<file path="src/rtl/sha256_pkg.sv">
// Shared types and constants for the single-block SHA-256 message sequencer.
package sha256_pkg;

  typedef enum logic [2:0] {
    ST_IDLE,
    ST_LOAD,
    ST_DRAIN,
    ST_FEED,
    ST_WAIT,
    ST_OUT
  } state_e;

  localparam int SHA_BLOCK_BYTES   = 64;
  localparam int SHA_DIGEST_BYTES  = 32;
  localparam int SHA_MAX_MSG_BYTES = 55;
  localparam int SHA_LEN_OFFSET    = SHA_BLOCK_BYTES - 8;

  localparam logic [7:0] SHA_PAD_BYTE = 8'h80;

endpackage

</file>
<file path="src/rtl/sha256_pad_gen.sv">
// Maps a block beat index, message length and buffered byte to the padded SHA-256 byte.
module sha256_pad_gen
  import sha256_pkg::*;
(
  input  logic [5:0] k_i,
  input  logic [5:0] cnt_i,
  input  logic [7:0] buf_byte_i,
  output logic [7:0] pad_byte_o
);

  logic [63:0] len_bits;

  assign len_bits = {55'b0, cnt_i, 3'b000};

  // Beats 56..63 carry the length MSB first, so beat k holds byte (63-k) = ~k[2:0].
  always_comb begin
    pad_byte_o = 8'h00;
    if (k_i < cnt_i) begin
      pad_byte_o = buf_byte_i;
    end else if (k_i == cnt_i) begin
      pad_byte_o = SHA_PAD_BYTE;
    end else if (k_i >= 6'(SHA_LEN_OFFSET)) begin
      pad_byte_o = len_bits[{~k_i[2:0], 3'b000} +: 8];
    end
  end

endmodule

</file>
<file path="src/rtl/sha256_block_sequencer.sv">
// Buffers a 1-55 byte message, streams its padded block to the hash core, forwards the digest.
// Optional WAIT/OUT watchdog enabled by defining SHA_SEQ_TIMEOUT_EN.
module sha256_block_sequencer
  import sha256_pkg::*;
#(
  parameter int unsigned TIMEOUT_CYCLES = 1024
) (
  input  logic       clk,
  input  logic       reset_n,
  input  logic [7:0] s_data,
  input  logic       s_valid,
  input  logic       s_last,
  output logic       s_ready,
  output logic [7:0] core_data,
  output logic       core_valid,
  input  logic [7:0] core_hash,
  input  logic       core_hash_valid,
  output logic [7:0] m_hash,
  output logic       m_valid,
  output logic       m_last,
  output logic       busy,
  output logic       err
);

  state_e     state_q, state_d;
  logic [5:0] cnt_q, cnt_d;
  logic [5:0] k_q, k_d;
  logic [4:0] dig_q, dig_d;
  logic [7:0] m_hash_q, m_hash_d;
  logic       m_valid_q, m_valid_d;
  logic       m_last_q, m_last_d;
  logic       err_q, err_d;
  logic       s_ready_q, core_valid_q, busy_q;
  logic       accept, wr_en;
  logic [5:0] wr_idx;
  logic [7:0] buf_q [SHA_MAX_MSG_BYTES];
  logic [7:0] buf_rd, pad_byte;

`ifdef SHA_SEQ_TIMEOUT_EN
  localparam int unsigned TMO_W = $clog2(TIMEOUT_CYCLES + 1);
  logic [TMO_W-1:0] tmo_q, tmo_d;
`else
  logic unused_tmo;
  assign unused_tmo = ^TIMEOUT_CYCLES;
`endif

  assign accept = s_valid && s_ready_q;

  always_comb begin
    state_d   = state_q;
    cnt_d     = cnt_q;
    k_d       = k_q;
    dig_d     = dig_q;
    m_hash_d  = m_hash_q;
    m_valid_d = 1'b0;
    m_last_d  = 1'b0;
    err_d     = 1'b0;
    wr_en     = 1'b0;
    wr_idx    = cnt_q;
    case (state_q)
      ST_IDLE: if (accept) begin
        wr_en   = 1'b1;
        wr_idx  = 6'd0;
        cnt_d   = 6'd1;
        k_d     = 6'd0;
        state_d = s_last ? ST_FEED : ST_LOAD;
      end
      ST_LOAD: if (accept) begin
        // A 56th byte can never fit alongside the 0x80 marker and length field.
        if (cnt_q == 6'(SHA_MAX_MSG_BYTES)) begin
          err_d   = 1'b1;
          state_d = s_last ? ST_IDLE : ST_DRAIN;
        end else begin
          wr_en = 1'b1;
          cnt_d = cnt_q + 6'd1;
          if (s_last) begin
            k_d     = 6'd0;
            state_d = ST_FEED;
          end
        end
      end
      ST_DRAIN: if (accept && s_last) state_d = ST_IDLE;
      ST_FEED: begin
        k_d = k_q + 6'd1;
        if (k_q == 6'(SHA_BLOCK_BYTES - 1)) state_d = ST_WAIT;
      end
      ST_WAIT: if (core_hash_valid) begin
        m_hash_d  = core_hash;
        m_valid_d = 1'b1;
        dig_d     = 5'd1;
        state_d   = ST_OUT;
      end
      ST_OUT: if (core_hash_valid) begin
        m_hash_d  = core_hash;
        m_valid_d = 1'b1;
        dig_d     = dig_q + 5'd1;
        if (dig_q == 5'(SHA_DIGEST_BYTES - 1)) begin
          m_last_d = 1'b1;
          state_d  = ST_IDLE;
        end
      end
      default: state_d = ST_IDLE;
    endcase
`ifdef SHA_SEQ_TIMEOUT_EN
    tmo_d = '0;
    if ((state_q == ST_WAIT || state_q == ST_OUT) && !core_hash_valid) begin
      if (tmo_q == TMO_W'(TIMEOUT_CYCLES - 1)) begin
        err_d   = 1'b1;
        state_d = ST_IDLE;
      end else begin
        tmo_d = tmo_q + 1'b1;
      end
    end
`endif
  end

  always_ff @(posedge clk or negedge reset_n) begin
    if (!reset_n) begin
      state_q      <= ST_IDLE;
      cnt_q        <= '0;
      k_q          <= '0;
      dig_q        <= '0;
      m_hash_q     <= '0;
      m_valid_q    <= 1'b0;
      m_last_q     <= 1'b0;
      err_q        <= 1'b0;
      s_ready_q    <= 1'b0;
      core_valid_q <= 1'b0;
      busy_q       <= 1'b0;
`ifdef SHA_SEQ_TIMEOUT_EN
      tmo_q        <= '0;
`endif
    end else begin
      state_q      <= state_d;
      cnt_q        <= cnt_d;
      k_q          <= k_d;
      dig_q        <= dig_d;
      m_hash_q     <= m_hash_d;
      m_valid_q    <= m_valid_d;
      m_last_q     <= m_last_d;
      err_q        <= err_d;
      s_ready_q    <= (state_d == ST_IDLE) || (state_d == ST_LOAD) || (state_d == ST_DRAIN);
      core_valid_q <= (state_d == ST_FEED);
      busy_q       <= (state_d != ST_IDLE);
`ifdef SHA_SEQ_TIMEOUT_EN
      tmo_q        <= tmo_d;
`endif
    end
  end

  // Message storage carries no reset; only bytes below cnt are ever read.
  always_ff @(posedge clk) begin
    if (wr_en) buf_q[wr_idx] <= s_data;
  end

  assign buf_rd = (k_q < 6'(SHA_MAX_MSG_BYTES)) ? buf_q[k_q] : 8'h00;

  sha256_pad_gen u_pad_gen (
    .k_i        (k_q),
    .cnt_i      (cnt_q),
    .buf_byte_i (buf_rd),
    .pad_byte_o (pad_byte)
  );

  assign s_ready    = s_ready_q;
  assign core_valid = core_valid_q;
  assign core_data  = core_valid_q ? pad_byte : 8'h00;
  assign m_hash     = m_hash_q;
  assign m_valid    = m_valid_q;
  assign m_last     = m_last_q;
  assign busy       = busy_q;
  assign err        = err_q;

endmodule

</file>
<file path="config.mk">
export PLATFORM = ihp-sg13g2
export DESIGN_NAME = sha256_block_sequencer
export DESIGN_NICKNAME = d
export VERILOG_FILES = /design/src/rtl/sha256_pkg.sv /design/src/rtl/sha256_pad_gen.sv /design/src/rtl/sha256_block_sequencer.sv
export SDC_FILE = /design/constraint.sdc
export NUM_CORES = 1
export LEC_CHECK = 0
export BUFFER_PORTS_ARGS = -buffer_cell sg13g2_buf_2
export CORE_UTILIZATION = 50
export DETAILED_ROUTE_END_ITERATION = 7
export PLACE_DENSITY_LB_ADDON = 0.2
export SYNTH_ARGS = -nofsm -noshare
export SYNTH_HDL_FRONTEND = slang
export SYNTH_HIERARCHICAL = 1
export SYNTH_SLANG_ARGS = --single-unit
</file>
<file path="constraint.sdc">
create_clock -name clk -period 3 [get_ports clk]
set_input_delay 0.45 -clock clk [delete_from_list [all_inputs] [get_ports clk]]
set_output_delay 0.45 -clock clk [all_outputs]
set_load 0.05 [all_outputs]
</file>
==> results of run 1 <==
[layout make-up]
cell class,count,area [um^2],share of cell area
Clock buffer,82,3720,0.0764
Multi-Input combinational cell,1007,16500,0.339
Inverter,27,149,0.00306
Timing Repair Buffer,243,1890,0.0389
Tie cell,440,3190,0.0656
Sequential cell,474,23200,0.477
[routing by layer]
metal,GRT usage,vias to the layer above,share of wire
Metal3,0.179,264,0.48
Metal2,0.231,6654,0.49
Metal4,0.00297,0,0.027
Metal1,-,7285,-
Metal5,0,-,0
[flip-flops by register name, summed over array words and instances (netlist names)]
signal and count:
buf_q 440, m_hash 8, cnt_q 6, k_q 6
dig_q 5, state_q 3, busy 1, core_valid 1
err 1, m_last 1, m_valid 1, s_ready 1
[worst max-delay path, cell delays in order (launching register included)]
cell	delay, ps
dfrbpq_1	250
inv_1	310
buf_1	330
buf_1	210
mux2_1	190
o21ai_1	150
a21oi_1	110
a21o_1	130
mux2_1	140
and2_1	90
buf_2	130
[worst paths after layout]
check	to	cells past startpoint	slack [ps]	startpoint
setup / recovery	core_data[0]	10	180	k_q[1]
hold / removal	cnt_q[5]	2	300	cnt_q[5]
setup reg to reg	buf_q[32][6]	5	980	state_q[1]
hold reg to reg	cnt_q[5]	2	300	cnt_q[5]
max in group asynchronous	k_q[3]	3	2070	reset_n
min in group asynchronous	m_hash[7]	1	340	reset_n
[per-stage QoR]
stage,power [mW],area (um^2),std cells
2_1_floorplan,12.4,44900,2147
3_3_place_gp,13.4,44900,2191
3_5_place_dp,13.4,44900,2191
4_1_cts,19.4,48700,2273
5_1_grt,19.9,48700,2273
6_report,19.3,48700,2273
[cell usage in the layout (no fill, tap or decap), types with 20 or more instances in the layout]
master,instances
buf_16,82
and2_1,21
nand3_1,32
inv_1,26
mux2_1,503
mux4_1,91
tiehi,440
buf_2,63
buf_1,178
a21oi_1,29
dfrbpq_1,473
o21ai_1,49
nor2_1,68
a22oi_1,24
nand2_1,36
nand2b_1,36
a21o_1,20
[power groups by stage]
stage | sequential [mW] | clock [mW] | combinational, mW
final | 9.40 | 5.93 | 4.02
after global routing | 9.43 | 6.20 | 4.27
after CTS | 9.39 | 5.96 | 4.00
after detailed placement | 9.46 | 0 | 3.97
after global placement | 9.46 | 0 | 3.95
after floorplan | 9.47 | 0 | 2.97
[what timing repair did]
item	4_1_cts	5_1_grt
setup endpoints to repair	2	5
gates resized for setup	3	4
setup buffers	0	0
gates cloned	0	0
[cell families (layout without fill, tap and decap cells)]
logic type | count (synthesis) | in the layout | share of synthesized area
compound gates | 133 | 133 | 0.0331
xor+xnor | 3 | 3 | 0.00104
buf+inv | 226 | 352 | 0.0469
flops | 474 | 474 | 0.557
mux | 594 | 594 | 0.302
other cells | 1 | 440 | 0.000174
simple gates | 277 | 277 | 0.0595
==> results.sh, run 1 <==
export IMPL_outcome="finished, violations left"
export IMPL_violations="max-fanout violations"
export IMPL_drtIter0Drc=663
export IMPL_setup_viol=0
export IMPL_synth_area_per_cell_um2=24.4
export IMPL_synth_top_cells_by_area="dfrbpq_1 (56%), mux2_1 (22%), mux4_1 (8.3%)"
export IMPL_grt_max_degree=17
export IMPL_hold_violations=0
export IMPL_hold_path_class="register to register"
export IMPL_wl_metal4_um=2160
export IMPL_clkTransAtPathRegs_ps=20
export IMPL_route_detailed_drc=0
export IMPL_tritoncts="done"
export IMPL_routed_wl_um=80900
export IMPL_yosysTopAreaCell="dfrbpq_1"
export IMPL_seqPwrFrac=0.486
export IMPL_die_h_um=324
export IMPL_grt_pass1_vias=15635
export IMPL_drive_gt1_frac=0.0673
export IMPL_cp_end_kind="primary output"
export IMPL_numPortBuffers=42
export IMPL_cts_root_buf="buf_16"
export IMPL_synth_warnings=4
export IMPL_tightest_slew_ps=623
export IMPL_diodes=0
export IMPL_wl_metal3_um=39100
export IMPL_p_leak_nw=2460
export IMPL_cts_hold_buffers=0
export IMPL_antenna_found_initial=0
export IMPL_synthesis_area_um2=41700
export IMPL_wl_per_cell_um=35.6
export IMPL_hold_ws_ps=298
export IMPL_post_dp_hpwl_um=59700
export IMPL_final_setup_tns_ps=0
export IMPL_die_w_um=324
export IMPL_vias=14203
export IMPL_path_class="register to primary output"
export IMPL_ys_seq_area_frac=0.557
export IMPL_cts_buffers=77
export IMPL_p_switching_mw=4.19
export IMPL_syn_to_final_growth_pct=16.8
export IMPL_first_pass_iters=4
export IMPL_max_vdd_ir_drop_uv=6000
export IMPL_fin_crit_sh=0.939
export IMPL_die_area_um2=105000
export IMPL_metal2Wirelength_um=39700
export IMPL_yosysUniqueCellTypes=35
export IMPL_initial_core_util=0.503
export IMPL_place_congestion=0.480
export IMPL_antenna_left=0
export IMPL_finalWorstSetupSlack_ps=182
export IMPL_track_usage=0.102
export IMPL_power_density_nw_per_um2=397
export IMPL_syn_inst=1708
export IMPL_nNetsFinal=2291
export IMPL_synth_seq_cells=474
export IMPL_coreArea_um2=82900
export IMPL_n_fill_cell=4022
export IMPL_power_frac_comb=0.208
export IMPL_grt_pass1_wl_um=121000
export IMPL_drv_fanout=1
export IMPL_overflow=0
export IMPL_ys_top_cells_by_count="mux2_1 (503), dfrbpq_1 (474), buf_1 (91), mux4_1 (91), buf_2 (84)"
export IMPL_ios=43
export IMPL_tap_cells=0
export IMPL_critPathRequiredTime_ps=2550
export IMPL_place_ws_ps=224
export IMPL_fmax_mhz=355
export IMPL_avgViaCountPerCell=6.25
export IMPL_post_route_util=0.587
export IMPL_cts_num_sinks=474
export IMPL_p_sw_frac=0.217
export IMPL_yosysMostFrequentCell="mux2_1"
export IMPL_rsz0062_at_grt="no"
export IMPL_max_slew_margin_rel=0.751
export IMPL_period_minus_slack_ps=2820
export IMPL_internal_power_mw=15.2
export IMPL_clock_latency_ps=330
export IMPL_synth_top_cell_area_share=0.557
export IMPL_clock_path_buffers=3
export IMPL_cp_arrival_ps=2370
export IMPL_rows=76
export IMPL_skew_ps=21.5
export IMPL_cap_violations=0
export IMPL_startpoint_type="register"
export IMPL_critPathMaxFanout=8
export IMPL_drv_slew=0
export IMPL_clkPwrFrac=0.306
export IMPL_htreeDepth=4
export IMPL_ys_flop_type="dfrbpq_1"
No activity file was read; power rests on OpenSTA's default activity.
==> run 2, diff against run 1 <==
--- a/config.mk
+++ b/config.mk
@@ -8,3 +8,4 @@
 export BUFFER_PORTS_ARGS = -buffer_cell sg13g2_buf_2
-export CORE_UTILIZATION = 50
+export CORE_UTILIZATION = 55
+export CTS_BUF_LIST = sg13g2_buf_8
 export DETAILED_ROUTE_END_ITERATION = 7
==> constraint.sdc (replaced) <==
create_clock -name clk -period 3 [get_ports clk]
set_input_delay 0.15 -clock clk [delete_from_list [all_inputs] [get_ports clk]]
set_output_delay 0.15 -clock clk [all_outputs]
set_load 0.05 [all_outputs]
==> run 2 against run 1 <==
Net effect:
- the run still ends with max-fanout violations unresolved
- global-route usage rose by 0.52 points
- critical path depth up 2
- sequential share of layout area up 1.7 points
- final cell count rose by 0.18%
- sequential power down 0.4%
- largest cell class unchanged
- largest power group unchanged
- highest routed layer is now Metal5
==> results.sh, run 2 (same netlist as run 1, synthesis figures left out) <==
export IMPL_cts_root_buf="buf_8"
export IMPL_max_slew_margin_rel=0.725
export IMPL_hold_violations=0
export IMPL_path_delay_family="buffers and inverters"
export IMPL_layout_cells_most_common="mux2_1"
export IMPL_r2r_end="buf_q[5][2]"
export IMPL_coreArea_um2=74900
export IMPL_clock_path_buffers=3
export IMPL_post_dp_hpwl_um=59400
export IMPL_path_class="register to primary output"
export IMPL_fin_area_um2=47000
export IMPL_p_leak_nw=2010
export IMPL_critPathMaxFanout=8
export IMPL_numPortBuffers=42
export IMPL_die_w_um=310
export IMPL_hold_ws_ps=52.4
export IMPL_diodes=0
export IMPL_final_setup_tns_ps=0
export IMPL_cts_buffers=77
export IMPL_setup_viol=0
export IMPL_cap_violations=0
export IMPL_final_cells=2277
export IMPL_violations="max-fanout violations"
export IMPL_max_vdd_ir_drop_uv=6160
export IMPL_place_congestion=0.515
export IMPL_critPathRequiredTime_ps=2850
export IMPL_period_minus_slack_ps=2570
export IMPL_tritoncts="done"
export IMPL_largest_register="buf_q"
export IMPL_clkTransAtPathRegs_ps=30
export IMPL_path_depth=12
export IMPL_crit_path_top_delay_cell="buf_1"
export IMPL_tightest_slew_ps=690
export IMPL_antenna_left=0
export IMPL_tap_cells=0
export IMPL_grt_pass1_vias=15380
export IMPL_overflow=0
export IMPL_cp_endpoint="core_data[4]"
export IMPL_routed_wl_um=80000
export IMPL_total_power_mw=17.0
export IMPL_wl_per_cell_um=35.1
export IMPL_skew_ps=12.6
export IMPL_layout_common_cells="mux2_1 (503), dfrbpq_1 (474), tiehi (440), buf_1 (184), mux4_1 (91)"
export IMPL_vias=14441
export IMPL_nNetsFinal=2295
export IMPL_die_area_um2=96300
export IMPL_ios=43
export IMPL_initial_core_util=0.557
export IMPL_route_detailed_drc=0
export IMPL_r2r_start="state_q[1]"
export IMPL_drtIter0Drc=888
export IMPL_drv_fanout=1
export IMPL_grt_pass1_wl_um=120000
export IMPL_cp_arrival_ps=2420
export IMPL_fmax_mhz=389
export IMPL_track_usage=0.107
export IMPL_syn_to_final_growth_pct=12.7
export IMPL_die_h_um=310
export IMPL_cpPeakStageDelay_ps=280
export IMPL_avgViaCountPerCell=6.34
export IMPL_htreeDepth=4
export IMPL_cts_num_sinks=474
export IMPL_rrSetupSlack_ps=790
export IMPL_antenna_found_initial=0
export IMPL_largest_reg_flops=440
export IMPL_hold_path_class="primary input to register"
export IMPL_cts_setup_buffers=0
export IMPL_placed_cells_incl_taps=2185
export IMPL_r2r_cells=6
export IMPL_crit_buf_inv=5
export IMPL_drv_slew=0
export IMPL_clock_latency_ps=350
export IMPL_placed_area_um2=44900
export IMPL_n_fill_cell=3509
export IMPL_crit_chain="buf_8 -> buf_2 -> buf_1 -> mux2_1 -> mux2_1 -> a221oi_1 -> or4_1 -> nand4_1 -> inv_1 -> o21ai_1 -> and2_1 -> buf_2"
export IMPL_first_pass_iters=5
export IMPL_power_density_nw_per_um2=361
export IMPL_rows=72
export IMPL_rsz0062_at_grt="no"
export IMPL_grt_max_degree=17
export IMPL_cp_end_kind="primary output"
export IMPL_startpoint_type="register"
export IMPL_drive_gt1_frac=0.0615
export IMPL_crit_path_start="k_q[2]"
export IMPL_fin_crit_sh=0.856
export IMPL_outcome="finished, violations left"
[run 2: worst min path at each step]
stage	from	endpoint	slack (ps)	depth (start not counted)
6_report	s_data[2]	buf_q[6][2]	50	2
5_1_grt	s_data[2]	buf_q[6][2]	20	2
4_1_cts	reset_n	dig_q[1]	0.0004	1
3_5_place_dp	cnt_q[2]	cnt_q[2]	310	2
3_3_place_gp	dig_q[3]	dig_q[3]	290	2
2_1_floorplan	reset_n	busy	250	0
[run 2: layer usage]
layer   routed length (um)  vias to the layer above  global-route usage
Metal1                   -                     7299                   -
Metal2               39200                     6746               0.249
Metal3               37400                      382               0.181
Metal4                3260                       14             0.00526
Metal5                 106                        -                   0
[run 2: layout make-up]
cell class                 count  area (um^2)  area share
sequential                   474        23200       0.494
clock inverter                 1         18.1    0.000386
timing repair buffer         247         1990      0.0424
multi-input combinational   1007        16500       0.351
tie                          440         3190      0.0680
inverter                      27          149     0.00317
clock buffer                  81         1910      0.0407
[run 2: repair_timing]
| action | in CTS | in global routing |
|---|---|---|
| hold endpoints to repair | 10 | 4 |
| setup endpoints to repair | 0 | 0 |
| hold buffers | 9 | 1 |
| resized for setup | 0 | 0 |
[run 2: where the power goes]
| part | total (mW) | internal [mW] | switching, mW |
|---|---|---|---|
| registers | 9.36 | 9.16 | 0.200 |
| logic | 4.02 | 2.00 | 2.01 |
| clock network | 3.60 | 1.99 | 1.60 |
[run 2: metrics by stage]
step,util,setup slack (ps)
after detailed placement,0.600,762
after global routing,0.628,236
final,0.628,431
after global placement,0.600,732
after floorplan,-,1290
after CTS,0.627,368
[run 2: worst register-to-register path: stages, from the launching register on]
cell	delay, ps
dfrbpq_1	240
or2_1	210
nor4_2	250
nand3_1	570
buf_1	200
nand2b_1	380
mux2_1	230
==> run 3, diff against run 2 <==
--- a/config.mk
+++ b/config.mk
@@ -7,4 +7,7 @@
 export LEC_CHECK = 0
+export ABC_AREA = 1
 export BUFFER_PORTS_ARGS = -buffer_cell sg13g2_buf_2
-export CORE_UTILIZATION = 55
+export CELL_PAD_IN_SITES_DETAIL_PLACEMENT = 0
+export CELL_PAD_IN_SITES_GLOBAL_PLACEMENT = 2
+export CORE_UTILIZATION = 46
 export CTS_BUF_LIST = sg13g2_buf_8
==> constraint.sdc (replaced) <==
create_clock -name clk -period 3 [get_ports clk]
set_input_delay 0.3 -clock clk [delete_from_list [all_inputs] [get_ports clk]]
set_output_delay 0.3 -clock clk [all_outputs]
set_load 0.05 [all_outputs]
==> run 3 against run 2 <==
Net effect:
- the run still ends with max-fanout violations unresolved
- sequential share of layout area down 1.8 points
- clock skew increased by 0.62 ps
- count of clock-buffer cells in the layout stayed put
- design area increased by 3.8%
==> results.sh, run 3 <==
export IMPL_rrSetupSlack_ps=610
export IMPL_yosysUniqueCellTypes=35
export IMPL_path_delay_family="buffers and inverters"
export IMPL_crit_path_top_delay_cell="dfrbpq_2"
export IMPL_crit_chain="buf_1 -> buf_1 -> buf_1 -> o21ai_1 -> a21oi_1 -> nor2_1 -> nand3_1 -> nand2_1 -> nand2_1 -> nand2_1 -> nand2_1 -> nand3_1 -> nand2_1 -> nand2_1 -> inv_1 -> buf_2"
export IMPL_place_ws_ps=401
export IMPL_synth_seq_cells=474
export IMPL_hold_violations=0
export IMPL_r2r_cells=7
export IMPL_cpPeakStageDelay_ps=300
export IMPL_clkTransAtPathRegs_ps=30
export IMPL_clock_latency_ps=380
export IMPL_violations="max-fanout violations"
export IMPL_die_area_um2=121000
export IMPL_syn_to_final_growth_pct=8.67
export IMPL_hold_ws_ps=113
export IMPL_synth_warnings=4
export IMPL_tap_cells=0
export IMPL_die_w_um=347
export IMPL_skew_ps=13.3
export IMPL_wl_metal3_um=50800
export IMPL_coreArea_um2=96700
export IMPL_finalWorstSetupSlack_ps=237
export IMPL_cp_arrival_ps=2460
export IMPL_crit_buf_inv=5
export IMPL_first_pass_iters=5
export IMPL_layout_cells_most_common="nand2_1"
export IMPL_grt_pass1_vias=20736
export IMPL_drive_gt1_frac=0.0674
export IMPL_critPathRequiredTime_ps=2700
export IMPL_critPathMaxFanout=8
export IMPL_ys_top_cells_by_count="nand2_1 (754), o21ai_1 (518), dfrbpq_1 (474)"
export IMPL_total_power_mw=18.9
export IMPL_route_detailed_drc=0
export IMPL_drtIter0Drc=1189
export IMPL_synthesis_area_um2=44900
export IMPL_drv_fanout=1
export IMPL_cts_buffers=77
export IMPL_yosysMostFrequentCell="nand2_1"
export IMPL_rows=82
export IMPL_tritoncts="done"
export IMPL_grt_pass1_wl_um=158000
export IMPL_max_vdd_ir_drop_uv=16500
export IMPL_ios=43
export IMPL_wl_metal4_um=3960
export IMPL_clock_path_buffers=3
export IMPL_fmax_mhz=362
export IMPL_setup_viol=0
export IMPL_layout_common_cells="nand2_1 (753), o21ai_1 (518), dfrbpq_1 (473), tiehi (440), buf_1 (293)"
export IMPL_grt_max_degree=17
export IMPL_numPortBuffers=42
export IMPL_power_density_nw_per_um2=387
export IMPL_crit_path_start="k_q[2]"
export IMPL_p_leak_nw=3170
export IMPL_metal2Wirelength_um=53000
export IMPL_initial_core_util=0.464
export IMPL_post_route_util=0.504
export IMPL_largest_register="buf_q"
export IMPL_cts_root_buf="buf_8"
export IMPL_htreeDepth=4
export IMPL_r2r_start="state_q[0]"
export IMPL_antenna_left=0
export IMPL_die_h_um=347
export IMPL_largest_reg_flops=440
export IMPL_vias=20647
export IMPL_ys_seq_area_frac=0.518
export IMPL_cpMostUsedCell="nand2_1"
export IMPL_cp_end_kind="primary output"
export IMPL_cap_violations=0
export IMPL_synth_area_per_cell_um2=15.7
export IMPL_period_minus_slack_ps=2760
export IMPL_routed_wl_um=108000
export IMPL_track_usage=0.116
export IMPL_post_dp_hpwl_um=83400
export IMPL_startpoint_type="register"
export IMPL_synth_top_cell_area_share=0.518
export IMPL_ys_flop_type="dfrbpq_1"
export IMPL_path_depth=16
export IMPL_diodes=0
export IMPL_final_setup_tns_ps=0
export IMPL_drv_slew=0
export IMPL_cts_num_sinks=474
export IMPL_fin_crit_sh=0.921
export IMPL_hold_path_class="primary input to register"
export IMPL_yosysTopAreaCell="dfrbpq_1"
export IMPL_tightest_slew_ps=925
export IMPL_antenna_found_initial=0
export IMPL_outcome="finished, violations left"
export IMPL_wl_per_cell_um=30.9
export IMPL_place_congestion=0.506
export IMPL_r2r_end="buf_q[45][1]"
export IMPL_cts_hold_buffers=0
export IMPL_max_slew_margin_rel=0.631
export IMPL_path_class="register to primary output"
export IMPL_synth_top_cells_by_area="dfrbpq_1 (52%), nand2_1 (12%), o21ai_1 (10%)"
export IMPL_cp_endpoint="core_data[4]"
export IMPL_holdPathStages=3
export IMPL_rsz0062_at_grt="no"
export IMPL_nNetsFinal=3507
export IMPL_syn_inst=2864
export IMPL_overflow=0
export IMPL_avgViaCountPerCell=5.92
-- run 3: cell count changes in the layout (fill, tap and decap cells not counted), moves of 28 or more --
| cell | before | now |
|---|---|---|
| a21oi_1 | 29 | 134 |
| buf_1 | 184 | 293 |
| buf_2 | 52 | 82 |
| inv_1 | 26 | 143 |
| mux2_1 | 503 | 10 |
| mux4_1 | 91 | 0 |
| nand2_1 | 36 | 753 |
| nand2_2 | 0 | 30 |
| nand2b_1 | 36 | 109 |
| nand3_1 | 32 | 206 |
| nor2_1 | 68 | 96 |
| o21ai_1 | 49 | 518 |
-- run 3: power by group --
part,total [mW],switching (mW),internal (mW)
logic,5.14,3.60,1.54
clock network,3.67,1.67,1.99
registers,10.1,0.361,9.70
-- run 3: cell families after synthesis --
| family | synth area share |
|---|---|
| AND/OR/NAND/NOR | 0.228 |
| AO/OA/AOI/OAI | 0.136 |
| flip-flops | 0.518 |
| buffers and inverters | 0.114 |
| multiplexers | 0.00404 |
| other | 0.000162 |
-- run 3: worst register-to-register path: stages (launching register included) --
cell,delay (ps)
dfrbpq_1,280
nor4_2,130
buf_1,170
nor4_1,730
nand3_1,500
buf_1,220
buf_1,140
o21ai_1,90
-- run 3: per-stage QoR --
step | instances | area [um^2]
finish | 3489 | 48800
CTS | 3489 | 48700
detailed placement | 3407 | 46800
global placement | 3407 | 46800
global route | 3489 | 48800
floorplan | 3303 | 48100
-- run 3: metal layers --
| metal | GRT usage | vias to the layer above | share of wire |
|---|---|---|---|
| Metal3 | 0.199 | 465 | 0.47 |
| Metal5 | 0 | - | 0 |
| Metal2 | 0.271 | 9692 | 0.49 |
| Metal4 | 0.00154 | 0 | 0.037 |
| Metal1 | - | 10490 | - |
-- run 3: how the worst min path moves through the flow --
stage                to  startpoint
5_1_grt             err     s_valid
2_1_floorplan  dig_q[1]    dig_q[1]
6_report            err     s_valid
3_5_place_dp   dig_q[2]    dig_q[2]
4_1_cts             err     s_valid
3_3_place_gp   dig_q[2]    dig_q[2]
-- run 3: cell type report --
| class | count | area, um^2 |
|---|---|---|
| Clock buffer | 81 | 1910 |
| Clock inverter | 1 | 18.1 |
| Fill cell | 5755 | 48000 |
| Inverter | 156 | 922 |
| Multi-Input combinational cell | 1957 | 16500 |
| Sequential cell | 474 | 23200 |
| Tie cell | 440 | 3190 |
| Timing Repair Buffer | 380 | 2950 |
-- run 3: repair_timing --
item | CTS | global route
resized for setup | 2 | 26
endpoints found under the setup margin | 3 | 8
pin swaps | 0 | 2
setup buffers | 0 | 0
hold endpoints to repair | 0 | 0
